## config.mk

```make
export PLATFORM = ihp-sg13g2
export DESIGN_NAME = switch_mmap
export DESIGN_NICKNAME = d
export VERILOG_FILES = /design/src/rtl/switch_mmap.sv
export SDC_FILE = /design/constraint.sdc
export NUM_CORES = 1
export LEC_CHECK = 0
export BUFFER_PORTS_ARGS = -buffer_cell sg13g2_buf_2
export CAP_MARGIN = 25
export CORE_ASPECT_RATIO = 0.5
export CORE_MARGIN = 22
export CORE_UTILIZATION = 40
export DETAILED_ROUTE_END_ITERATION = 8
export PLACE_DENSITY = 0.62
export SYNTH_ARGS = -nofsm -noshare
export SYNTH_HDL_FRONTEND = slang
export SYNTH_SLANG_ARGS = --single-unit
```

## constraint.sdc

```tcl
create_clock -name clk -period 1.54 [get_ports clk]
set_input_delay 0.308 -clock clk [delete_from_list [all_inputs] [get_ports clk]]
set_output_delay 0.308 -clock clk [all_outputs]
set_load 0.01 [all_outputs]
```

## src/rtl/switch_mmap.sv

```systemverilog
// Memory-mapped switch/button input peripheral: a 2-flop synchronizer and a per-bit debounce,
// sticky W1C rise/fall flags and a maskable level interrupt.
module switch_mmap #(
    parameter int unsigned WIDTH           = 8,
    parameter int unsigned DEBOUNCE_CYCLES = 50000
) (
    input  logic             clk,
    input  logic             reset,
    input  logic [WIDTH-1:0] sw,
    output logic             irq,
    input  logic             re,
    output logic [31:0]      rd,
    input  logic             we,
    input  logic [31:0]      wd,
    input  logic [31:2]      addr
);

    localparam int unsigned     CW      = $clog2(DEBOUNCE_CYCLES + 1);
    localparam logic [CW-1:0]   CNT_MAX = CW'(DEBOUNCE_CYCLES - 1);

    localparam logic [1:0] A_STATE = 2'd0;
    localparam logic [1:0] A_RISE  = 2'd1;
    localparam logic [1:0] A_FALL  = 2'd2;
    localparam logic [1:0] A_MASK  = 2'd3;

    logic [WIDTH-1:0] s1, s2;
    logic [WIDTH-1:0] state, state_nxt;
    logic [CW-1:0]    cnt     [WIDTH];
    logic [CW-1:0]    cnt_nxt [WIDTH];
    logic [WIDTH-1:0] rise_flags, fall_flags, irq_mask;
    logic [WIDTH-1:0] rise_set, fall_set, rise_clr, fall_clr;
    logic [1:0]       sel;

    assign sel = addr[3:2];

    always_comb begin
        state_nxt = state;
        for (int i = 0; i < WIDTH; i++) begin
            cnt_nxt[i] = cnt[i];
            if (s2[i] == state[i]) begin
                cnt_nxt[i] = '0;
            end else if (cnt[i] == CNT_MAX) begin
                state_nxt[i] = s2[i];
                cnt_nxt[i]   = '0;
            end else begin
                cnt_nxt[i] = cnt[i] + CW'(1);
            end
        end
    end

    assign rise_set = state_nxt & ~state;
    assign fall_set = state & ~state_nxt;
    assign rise_clr = (we && sel == A_RISE) ? wd[WIDTH-1:0] : '0;
    assign fall_clr = (we && sel == A_FALL) ? wd[WIDTH-1:0] : '0;

    always_ff @(posedge clk) begin
        if (reset) begin
            s1         <= '0;
            s2         <= '0;
            state      <= '0;
            rise_flags <= '0;
            fall_flags <= '0;
            irq_mask   <= '0;
            for (int i = 0; i < WIDTH; i++) cnt[i] <= '0;
        end else begin
            s1    <= sw;
            s2    <= s1;
            state <= state_nxt;
            for (int i = 0; i < WIDTH; i++) cnt[i] <= cnt_nxt[i];
            // a set on the same edge as a clear wins so no event is lost
            rise_flags <= (rise_flags & ~rise_clr) | rise_set;
            fall_flags <= (fall_flags & ~fall_clr) | fall_set;
            if (we && sel == A_MASK) irq_mask <= wd[WIDTH-1:0];
        end
    end

    assign irq = |((rise_flags | fall_flags) & irq_mask);

    always_comb begin
        rd = '0;
        if (re) begin
            unique case (sel)
                A_STATE: rd[WIDTH-1:0] = state;
                A_RISE:  rd[WIDTH-1:0] = rise_flags;
                A_FALL:  rd[WIDTH-1:0] = fall_flags;
                A_MASK:  rd[WIDTH-1:0] = irq_mask;
                default: rd = '0;
            endcase
        end
    end

    logic unused_bits;
    assign unused_bits = ^{addr[31:4], wd};

endmodule

```

==> results of run 1 <==
[sequential cells by signal, indices dropped and copies added (netlist names)]
register,cells
irq_mask,8
s2,8
fall_flags,8
rise_flags,8
s1,8
cnt,128
state,8
[cell type report]
class                   count  area share, %
repair buffers             80           3.47
tie cells                 200           7.16
flip-flops and latches    176           42.5
clock buffers              49           11.0
multi-input cells         661           34.5
inverters                  37          0.993
clock inverters            16          0.429
[worst register-to-register path: stages, from the launching register on]
cell	delay, ns
dfrbpq_1	0.22
nand4_1	0.19
or4_1	0.26
o21ai_1	0.24
buf_1	0.23
nor2_1	0.08
[power breakdown]
part | total (W) | switching [W] | internal, W
logic | 0.000213 | 0.000139 | 0.0000741
registers | 0.00625 | 0.0000146 | 0.00623
clock network | 0.00639 | 0.00176 | 0.00464
total | 0.0129 | 0.00191 | 0.0109
[cells in the mapped netlist, types with 12 or more instances]
library cell	n	area (sq um)
dfrbpq_1	176	8620
nor2_1	117	849
xnor2_1	88	1280
buf_1	74	537
nor3_1	57	517
nand2_1	50	363
nand4_1	49	533
inv_1	37	201
o21ai_1	37	336
nor4_1	36	392
nand3_1	33	299
a21oi_1	31	281
xor2_1	30	435
nor2b_1	28	254
and2_1	19	172
nand2b_1	15	136
a21o_1	13	165
and4_1	12	174
buf_2	12	109
[cells by family (layout without fill, tap and decap cells)]
family	Yosys count	in the layout	share of synthesized area [%]
and+or+nand+nor	450	450	24.4
muxes	10	10	2.02
other	2	200	0.0859
DFF	176	176	51.0
AOI/OAI and AO/OA	83	83	4.80
xor gates and xnor gates	118	118	10.1
buffers and inverters	144	182	7.49
[path summary, 6_finish.rpt]
check,startpoint,to,depth (start not counted)
worst max-delay path,cnt[0][32],cnt[0][40],5
worst min-delay path,sw[1],s1[1],2
worst max register to register,cnt[0][32],cnt[0][40],5
worst min register to register,s1[3],s2[3],1
[per-layer routing]
metal   up-vias  part of all wire [%]  wire length, microns
Metal1     3706                     -                     -
Metal2     2869                    58                 14700
Metal3       65                    41                 10500
Metal4        0                   1.2                   296
Metal5        -                     0                     0
[per-stage QoR]
stage / hold slack [ns] / worst slack, ns / utilization [%]
after CTS: 0.133 / 0.158 / 48.6
after floorplan: 0.246 / 0.372 / -
after global placement: 0.250 / 0.195 / 43.1
final: 0.171 / 0.203 / 48.6
after detailed placement: 0.251 / 0.177 / 43.1
after global routing: 0.134 / 0.0696 / 48.6
==> out/metrics.cfg, run 1 <==
[setup_path]
cpPeakStageDelay_ns = 0.26
critical_path_buf_inv_count = 1
cp-start-kind = register
worstPathMaxFanout = 8
crit_slowest_cell = or4_1
crit_family = simple AND/OR/NAND/NOR gates
r2r_slack_ns = 0.20
path_cells = nand4_1, or4_1, o21ai_1, buf_1, nor2_1
end_kind = register
arrival_ns = 1.50
cp.required_ns = 1.70
worstSetupPathType = register to register

[detailed_routing]
wire_per_inst_microns = 20.9
via_per_inst = 5.45
drtIter0Drc = 236
drc = 0
dr.pass1.iters = 4
routed_wl_microns = 25500
ant_nets = 0
vias = 6640

[clock_tree]
root_buffer = buf_16
cts_resized = 0
clk_pin_slew_ns = 0.02
clkLatencyLatePin_ns = 0.29
cts.sinks = 176
clock_path_buffers = 3
ctsHtreeMaxLevel = 5
ctsHoldBuffers = 0
cts_tree = done
postCtsSetupBuffers = 0
cts-buffers-inserted = 49

[sta]
worst_clock_skew_ns = 0.00525
slew_headroom_pct = 83.0
setup_viol = 0
hold_violations = 0
finalMaxSlewViolations = 0
rsz0062_at_grt = false
min_period_over_period_pct = 86.8
worst_pin_slew_ns = 0.427
drv_fanout = 1
setup_tns_ns = 0
fin_crit_ns = 1.34
fmax_mhz = 748

[synth]
mappedNetlistArea_sq_mm = 0.0169
synth_warnings = 1
syn_area_per_cell_sq_um = 17.2
synth-main-ff-cell = dfrbpq_1
syn_inst = 983
synth.distinct_cells = 35
ys_ff_latch = 176
seq_area_frac_synth_pct = 51.0

[die]
ios = 107
dieHeight_microns = 189
dieArea_sq_mm = 0.0633
row_count = 38
nWellTaps = 0
die_w_microns = 335
start_util_pct = 40.5
fp.coreArea_sq_mm = 0.0417

[status]
status = finished with violations
violations = max-fanout violations

[grt]
first_global_vias = 6844
antenna_found_initial = 0
use_metal2_pct = 13.9
grt_overflow = 0
grt_max_degree = 17
metal4_usage_pct = 0
metal3_usage_pct = 8.38
track_usage_pct = 5.42
top_usage_layer = Metal2
grt_pass1_wl_microns = 41900

[placement]
dpl.hpwl_microns = 18700
port_buffers = 30
placed_cell_area_sq_mm = 0.0180
dp_cells = 1154
routabilityCongestion = 0.476

[layout]
multiInputGateArea_sq_mm = 0.00699
drive_gt1_share_pct = 7.38
areaGrowthSynthToFinish_pct = 20.1
regArea_sq_mm = 0.00862
final_cell_mix = 176 x dfrbpq_1, 176 x tiehi, 117 x nor2_1
fillers = 2383
final_nets = 1279
diodes = 0
stdcell_count = 1219
fin_area_sq_mm = 0.0203

[pwr]
power_w = 0.0129
p_per_area_mw_per_mm2 = 634
ir_drop_uv = 18100
p_leak_nw = 1440

[worst_hold_path]
hp-class = input pin to register

[flow_run]
cap_violations = 0

Power figures use the tool's default switching activity.
==> inputs of run 2 (changes only) <==
- RECOVER_POWER: not set -> 50
==> run 2 against run 1 <==
  * The flow still finishes with violations (max-fanout violations)
  * Critical path depth unchanged
  * Die area is the same
  * Flip-flop and latch count stayed put
  * Worst hold slack got worse by 0.00057 ns
  * Maximum frequency decreased by 2.3%
==> out/metrics.cfg, run 2 (same netlist as run 1, synthesis figures left out) <==
[clock_tree]
cts_tree = done
root_buffer = buf_16
clk_pin_slew_ns = 0.02  ; about the same
clkLatencyLatePin_ns = 0.29  ; about the same
clock_path_buffers = 3  ; unchanged
ctsHoldBuffers = 0  ; unchanged
cts-buffers-inserted = 49  ; unchanged
cts.sinks = 176  ; unchanged
ctsHtreeMaxLevel = 5  ; unchanged
postCtsSetupBuffers = 0  ; unchanged
cts_resized = 0  ; unchanged

[setup_path]
path_cells = buf_1, buf_1, mux4_1, and2_1, buf_2
cp.required_ns = 1.23  ; -0.47 ns
crit_slowest_cell = buf_1
cpPeakStageDelay_ns = 0.22  ; -0.04 ns
end_kind = output port
worstSetupPathType = input pin to output port
worstPathMaxFanout = 8  ; unchanged
arrival_ns = 1.06  ; -0.44 ns
reg2reg_depth = 5  ; unchanged
cp_common_cell = buf_1
cp-start-kind = input pin

[layout]
diodes = 0  ; unchanged
final_nets = 1279  ; unchanged
regArea_sq_mm = 0.00862  ; unchanged
fillers = 2383  ; unchanged
top_register = cnt
multiInputGateArea_sq_mm = 0.00697  ; -0.31%
drive_gt1_share_pct = 6.81  ; -0.57 points
areaGrowthSynthToFinish_pct = 19.9
final_cell_mix = 176 x dfrbpq_1, 176 x tiehi, 117 x nor2_1
largest_register_ffs = 128  ; unchanged

[grt]
metal3_usage_pct = 8.38  ; unchanged
track_usage_pct = 5.42  ; unchanged
grt_max_degree = 17  ; unchanged
antenna_found_initial = 0  ; unchanged
grt_overflow = 0  ; unchanged
first_global_vias = 6844  ; unchanged
metal4_usage_pct = 0  ; unchanged
use_metal2_pct = 13.9  ; unchanged
top_usage_layer = Metal2
grt_pass1_wl_microns = 41900  ; unchanged

[placement]
routabilityCongestion = 0.476  ; unchanged
port_buffers = 30  ; unchanged
post-place-ws_ns = 0.177  ; unchanged
dpl.hpwl_microns = 18700  ; unchanged

[sta]
slew_headroom_pct = 83.0  ; unchanged
min_period_over_period_pct = 88.9  ; +2.1 points
fmax_mhz = 730  ; -2.3%
finalMaxSlewViolations = 0  ; unchanged
setup_viol = 0  ; unchanged
drv_fanout = 1  ; unchanged
setup_tns_ns = 0  ; unchanged
rsz0062_at_grt = false
worst_pin_slew_ns = 0.427  ; -0.000000715 ns
setup_ws_ns = 0.171  ; -0.0316 ns
fin_crit_ns = 1.37  ; +0.0316 ns
hold_violations = 0  ; unchanged
worst_clock_skew_ns = 0.00485  ; -0.000404 ns

[pwr]
p_leak_nw = 1440  ; +0.16%
clkPwrFrac_pct = 49.7  ; about the same
ir_drop_uv = 18200  ; +0.59%
switching_share_pct = 14.9  ; about the same
p_per_area_mw_per_mm2 = 635  ; +0.14%
power_frac_seq_pct = 48.6  ; about the same
switchingPower_w = 0.00191  ; about the same
p_int_w = 0.0109  ; about the same
combPwrFrac_pct = 1.6  ; about the same

[die]
row_count = 38  ; unchanged
dieHeight_microns = 189  ; unchanged
ios = 107  ; unchanged
die_w_microns = 335  ; unchanged
start_util_pct = 40.5  ; unchanged
nWellTaps = 0  ; unchanged
fp.coreArea_sq_mm = 0.0417  ; unchanged
dieArea_sq_mm = 0.0633  ; unchanged

[detailed_routing]
drtIter0Drc = 244  ; +3.4%
routed_wl_microns = 25500  ; about the same
vias = 6636  ; -0.060%
dr_wl_metal3_microns = 10500  ; about the same
dr.pass1.iters = 4  ; unchanged
via_per_inst = 5.44  ; about the same
drc = 0  ; unchanged
ant_nets = 0  ; unchanged
wire_per_inst_microns = 20.9  ; about the same
wl_metal2_microns = 14800  ; +0.43%
metal4WireLength_microns = 248  ; -16%

[worst_hold_path]
hold_path_depth = 2  ; unchanged
hp-class = input pin to register

[flow_run]
cap_violations = 0  ; unchanged

[status]
status = finished with violations
violations = max-fanout violations

## run 2: worst max-delay path, delay by kind of cell
kind          cells  cell delay [ns]
buf+inv           3             0.45
mux               1             0.21
simple gates      1             0.09
## run 2: final timing paths
| path | from | to | slack (ns) |
|---|---|---|---|
| setup / recovery | addr[2] | rd[2] | 0.17 |
| hold reg to reg | s1[3] | s2[3] | 0.25 |
| setup reg to reg | cnt[0][0] | cnt[0][9] | 0.21 |
| hold / removal | sw[1] | s1[1] | 0.17 |
## run 2: final cells by class
| class | count | share of cell area (%) |
|---|---|---|
| tie | 200 | 7.17 |
| clock inverter | 16 | 0.430 |
| inverter | 37 | 0.995 |
| timing repair buffer | 80 | 3.44 |
| clock buffer | 49 | 11.0 |
| multi-input combinational | 661 | 34.4 |
| sequential | 176 | 42.6 |
## run 2: per-layer routing
metal / vias to the layer above / share of wire (%)
Metal1: 3704 / -
Metal3: 72 / 41
Metal4: 0 / 0.97
Metal5: - / 0
Metal2: 2860 / 58
## run 2: per-stage QoR
stage	cells	area, sq um	util, %	total power [W]	hold slack [ns]
floorplan	1181	18300	-	0.00646	0.246
global placement	1154	18000	43.1	0.00650	0.250
detailed placement	1154	18000	43.1	0.00650	0.251
CTS	1219	20300	48.6	0.0129	0.133
global route	1219	20300	48.5	0.0132	0.134
finish	1219	20300	48.5	0.0129	0.170
## run 2: power groups by stage
| stage | Sequential (W) | Clock, W | Combinational (W) |
|---|---|---|---|
| 6_report | 0.00625 | 0.00640 | 0.000212 |
| 5_1_grt | 0.00625 | 0.00669 | 0.000242 |
| 4_1_cts | 0.00625 | 0.00647 | 0.000206 |
| 3_5_place_dp | 0.00629 | 0 | 0.000205 |
| 3_3_place_gp | 0.00629 | 0 | 0.000204 |
| 2_1_floorplan | 0.00629 | 0 | 0.000178 |
==> inputs of run 3 (changes only) <==
- CTS_BUF_LIST: not set -> sg13g2_buf_8
==> run 3 against run 2 <==
  * The run still ends with max-fanout violations unresolved
  * Combinational power is essentially flat
  * Global-route usage decreased by 0.13 points
  * Highest routed layer is now Metal5
  * Total power decreased by 21%
  * Non-clock buffer count stayed put
  * Clock power shrank 42%
  * Sequential power is essentially flat
==> out/metrics.cfg, run 3 (same netlist as run 1, synthesis figures left out) <==
[status]
status = finished with violations
violations = max-fanout violations

[clock_tree]
postCtsSetupBuffers = 0  ; unchanged
clkLatencyLatePin_ns = 0.31  ; +0.02 ns
cts_resized = 0  ; unchanged
ctsHoldBuffers = 0  ; unchanged
cts_tree = done
cts.sinks = 176  ; unchanged
cts-buffers-inserted = 49  ; unchanged
clock_path_buffers = 3  ; unchanged
clk_pin_slew_ns = 0.03  ; about the same
root_buffer = buf_8
ctsHtreeMaxLevel = 5  ; unchanged

[setup_path]
crit-reg2reg-launch = cnt[0][0]
worstSetupPathType = input pin to output port
cp.required_ns = 1.23  ; about the same
r2r_slack_ns = 0.19  ; -0.02 ns
cpPeakStageDelay_ns = 0.23  ; about the same
arrival_ns = 1.08  ; +0.02 ns
end_kind = output port
reg2reg_depth = 5  ; unchanged
path_cells = buf_1, buf_1, mux4_1, and2_1, buf_2
r2r-end = cnt[0][9]
crit_slowest_cell = buf_1
cp_common_cell = buf_1
worstPathMaxFanout = 8  ; unchanged
cp-start-kind = input pin

[die]
ios = 107  ; unchanged
dieArea_sq_mm = 0.0633  ; unchanged
nWellTaps = 0  ; unchanged
dieHeight_microns = 189  ; unchanged
die_w_microns = 335  ; unchanged
row_count = 38  ; unchanged
start_util_pct = 40.5  ; unchanged
fp.coreArea_sq_mm = 0.0417  ; unchanged

[layout]
areaGrowthSynthToFinish_pct = 13.6
top_register = cnt
drive_gt1_share_pct = 6.81  ; unchanged
diodes = 0  ; unchanged
final_nets = 1279  ; unchanged
stdcell_count = 1219  ; unchanged
largest_register_ffs = 128  ; unchanged
final_cell_mix = 176 x dfrbpq_1, 176 x tiehi, 117 x nor2_1

[grt]
grt_overflow = 0  ; unchanged
antenna_found_initial = 0  ; unchanged
first_global_vias = 6823  ; -0.31%
grt_max_degree = 17  ; unchanged
track_usage_pct = 5.29  ; -0.13 points
grt_pass1_wl_microns = 41200  ; -1.8%

[sta]
setup_viol = 0  ; unchanged
worst_clock_skew_ns = 0.00741  ; +0.00255 ns
slew_headroom_pct = 82.1  ; -0.82 points
hold_violations = 0  ; unchanged
drv_fanout = 1  ; unchanged
worst_pin_slew_ns = 0.448  ; +0.0206 ns
fmax_mhz = 721  ; -1.3%
finalMaxSlewViolations = 0  ; unchanged
setup_tns_ns = 0  ; unchanged
rsz0062_at_grt = false
min_period_over_period_pct = 90.1  ; +1.2 points
fin_crit_ns = 1.39  ; +0.0187 ns

[placement]
routabilityCongestion = 0.476  ; unchanged
dp_cells = 1154  ; unchanged
dpl.hpwl_microns = 18700  ; unchanged
port_buffers = 30  ; unchanged

[worst_hold_path]
min_to = s1[1]
hold_path_depth = 2  ; unchanged
hp-class = input pin to register
hold_start = sw[1]

[pwr]
combPwrFrac_pct = 2.1  ; +0.5 points
ir_drop_uv = 11400  ; -37%
switchingPower_w = 0.00151  ; -21%
p_per_area_mw_per_mm2 = 530  ; -16%
p_int_w = 0.00866  ; -21%
switching_share_pct = 14.9  ; about the same
clkPwrFrac_pct = 36.6  ; -13 points
power_frac_seq_pct = 61.3  ; +13 points
p_leak_nw = 1480  ; +2.1%

[detailed_routing]
drc = 0  ; unchanged
drtIter0Drc = 251  ; +2.9%
vias = 6585  ; -0.77%
ant_nets = 0  ; unchanged
routed_wl_microns = 25000  ; -2.0%
dr.pass1.iters = 4  ; unchanged
wire_per_inst_microns = 20.5  ; -2.0%
via_per_inst = 5.40  ; -0.77%

[flow_run]
cap_violations = 0  ; unchanged

[run 3: cell count changes in the layout (fill, tap and decap cells not counted)]
cell	before	now
buf_8	4	53
buf_16	49	0
[run 3: final cells by class]
class                   count  area, sq um
clock buffers              49         1160
clock inverters            16         87.1
fillers                  2475        22500
inverters                  37          201
multi-input cells         661         6970
flip-flops and latches    176         8620
tie cells                 200         1450
repair buffers             80          697
[run 3: worst max-delay path, delay by kind of cell]
family        cells  cell delay (ns)
mux               1             0.21
buf+inv           3             0.47
simple gates      1             0.09
[run 3: power groups by stage]
| stage | clock (W) | combinational (W) | sequential [W] |
|---|---|---|---|
| 3_5_place_dp | 0 | 0.000205 | 0.00629 |
| 2_1_floorplan | 0 | 0.000178 | 0.00629 |
| 4_1_cts | 0.00380 | 0.000206 | 0.00624 |
| 6_report | 0.00372 | 0.000212 | 0.00624 |
| 5_1_grt | 0.00401 | 0.000242 | 0.00624 |
| 3_3_place_gp | 0 | 0.000204 | 0.00629 |
[run 3: how the worst max path moves through the flow]
stage | cells after the start | slack [ns] | endpoint | from
2_1_floorplan | 3 | 0.37 | rd[7] | addr[2]
3_3_place_gp | 5 | 0.19 | cnt[0][14] | cnt[0][0]
3_5_place_dp | 5 | 0.18 | cnt[0][9] | cnt[0][0]
4_1_cts | 5 | 0.16 | cnt[0][9] | cnt[0][0]
5_1_grt | 5 | 0.07 | cnt[0][6] | cnt[0][0]
6_report | 5 | 0.15 | rd[2] | addr[2]
[run 3: per-stage QoR]
stage	util (%)	worst slack (ns)	hold slack [ns]	power, W	instance area, sq um
after floorplan	-	0.372	0.246	0.00646	18300
after global placement	43.1	0.195	0.250	0.00650	18000
after detailed placement	43.1	0.177	0.251	0.00650	18000
after CTS	46.1	0.162	0.130	0.0102	19200
after global routing	46.0	0.0693	0.115	0.0105	19200
final	46.0	0.152	0.154	0.0102	19200
[run 3: metal layers]
layer / share of wire, % / wire length (microns) / up-vias / global-route usage, %
Metal5: 0.052 / 13 / - / 0
Metal4: 0.47 / 118 / 2 / 0
Metal3: 42 / 10500 / 40 / 8.24
Metal2: 58 / 14400 / 2838 / 13.5
Metal1: - / - / 3705 / -
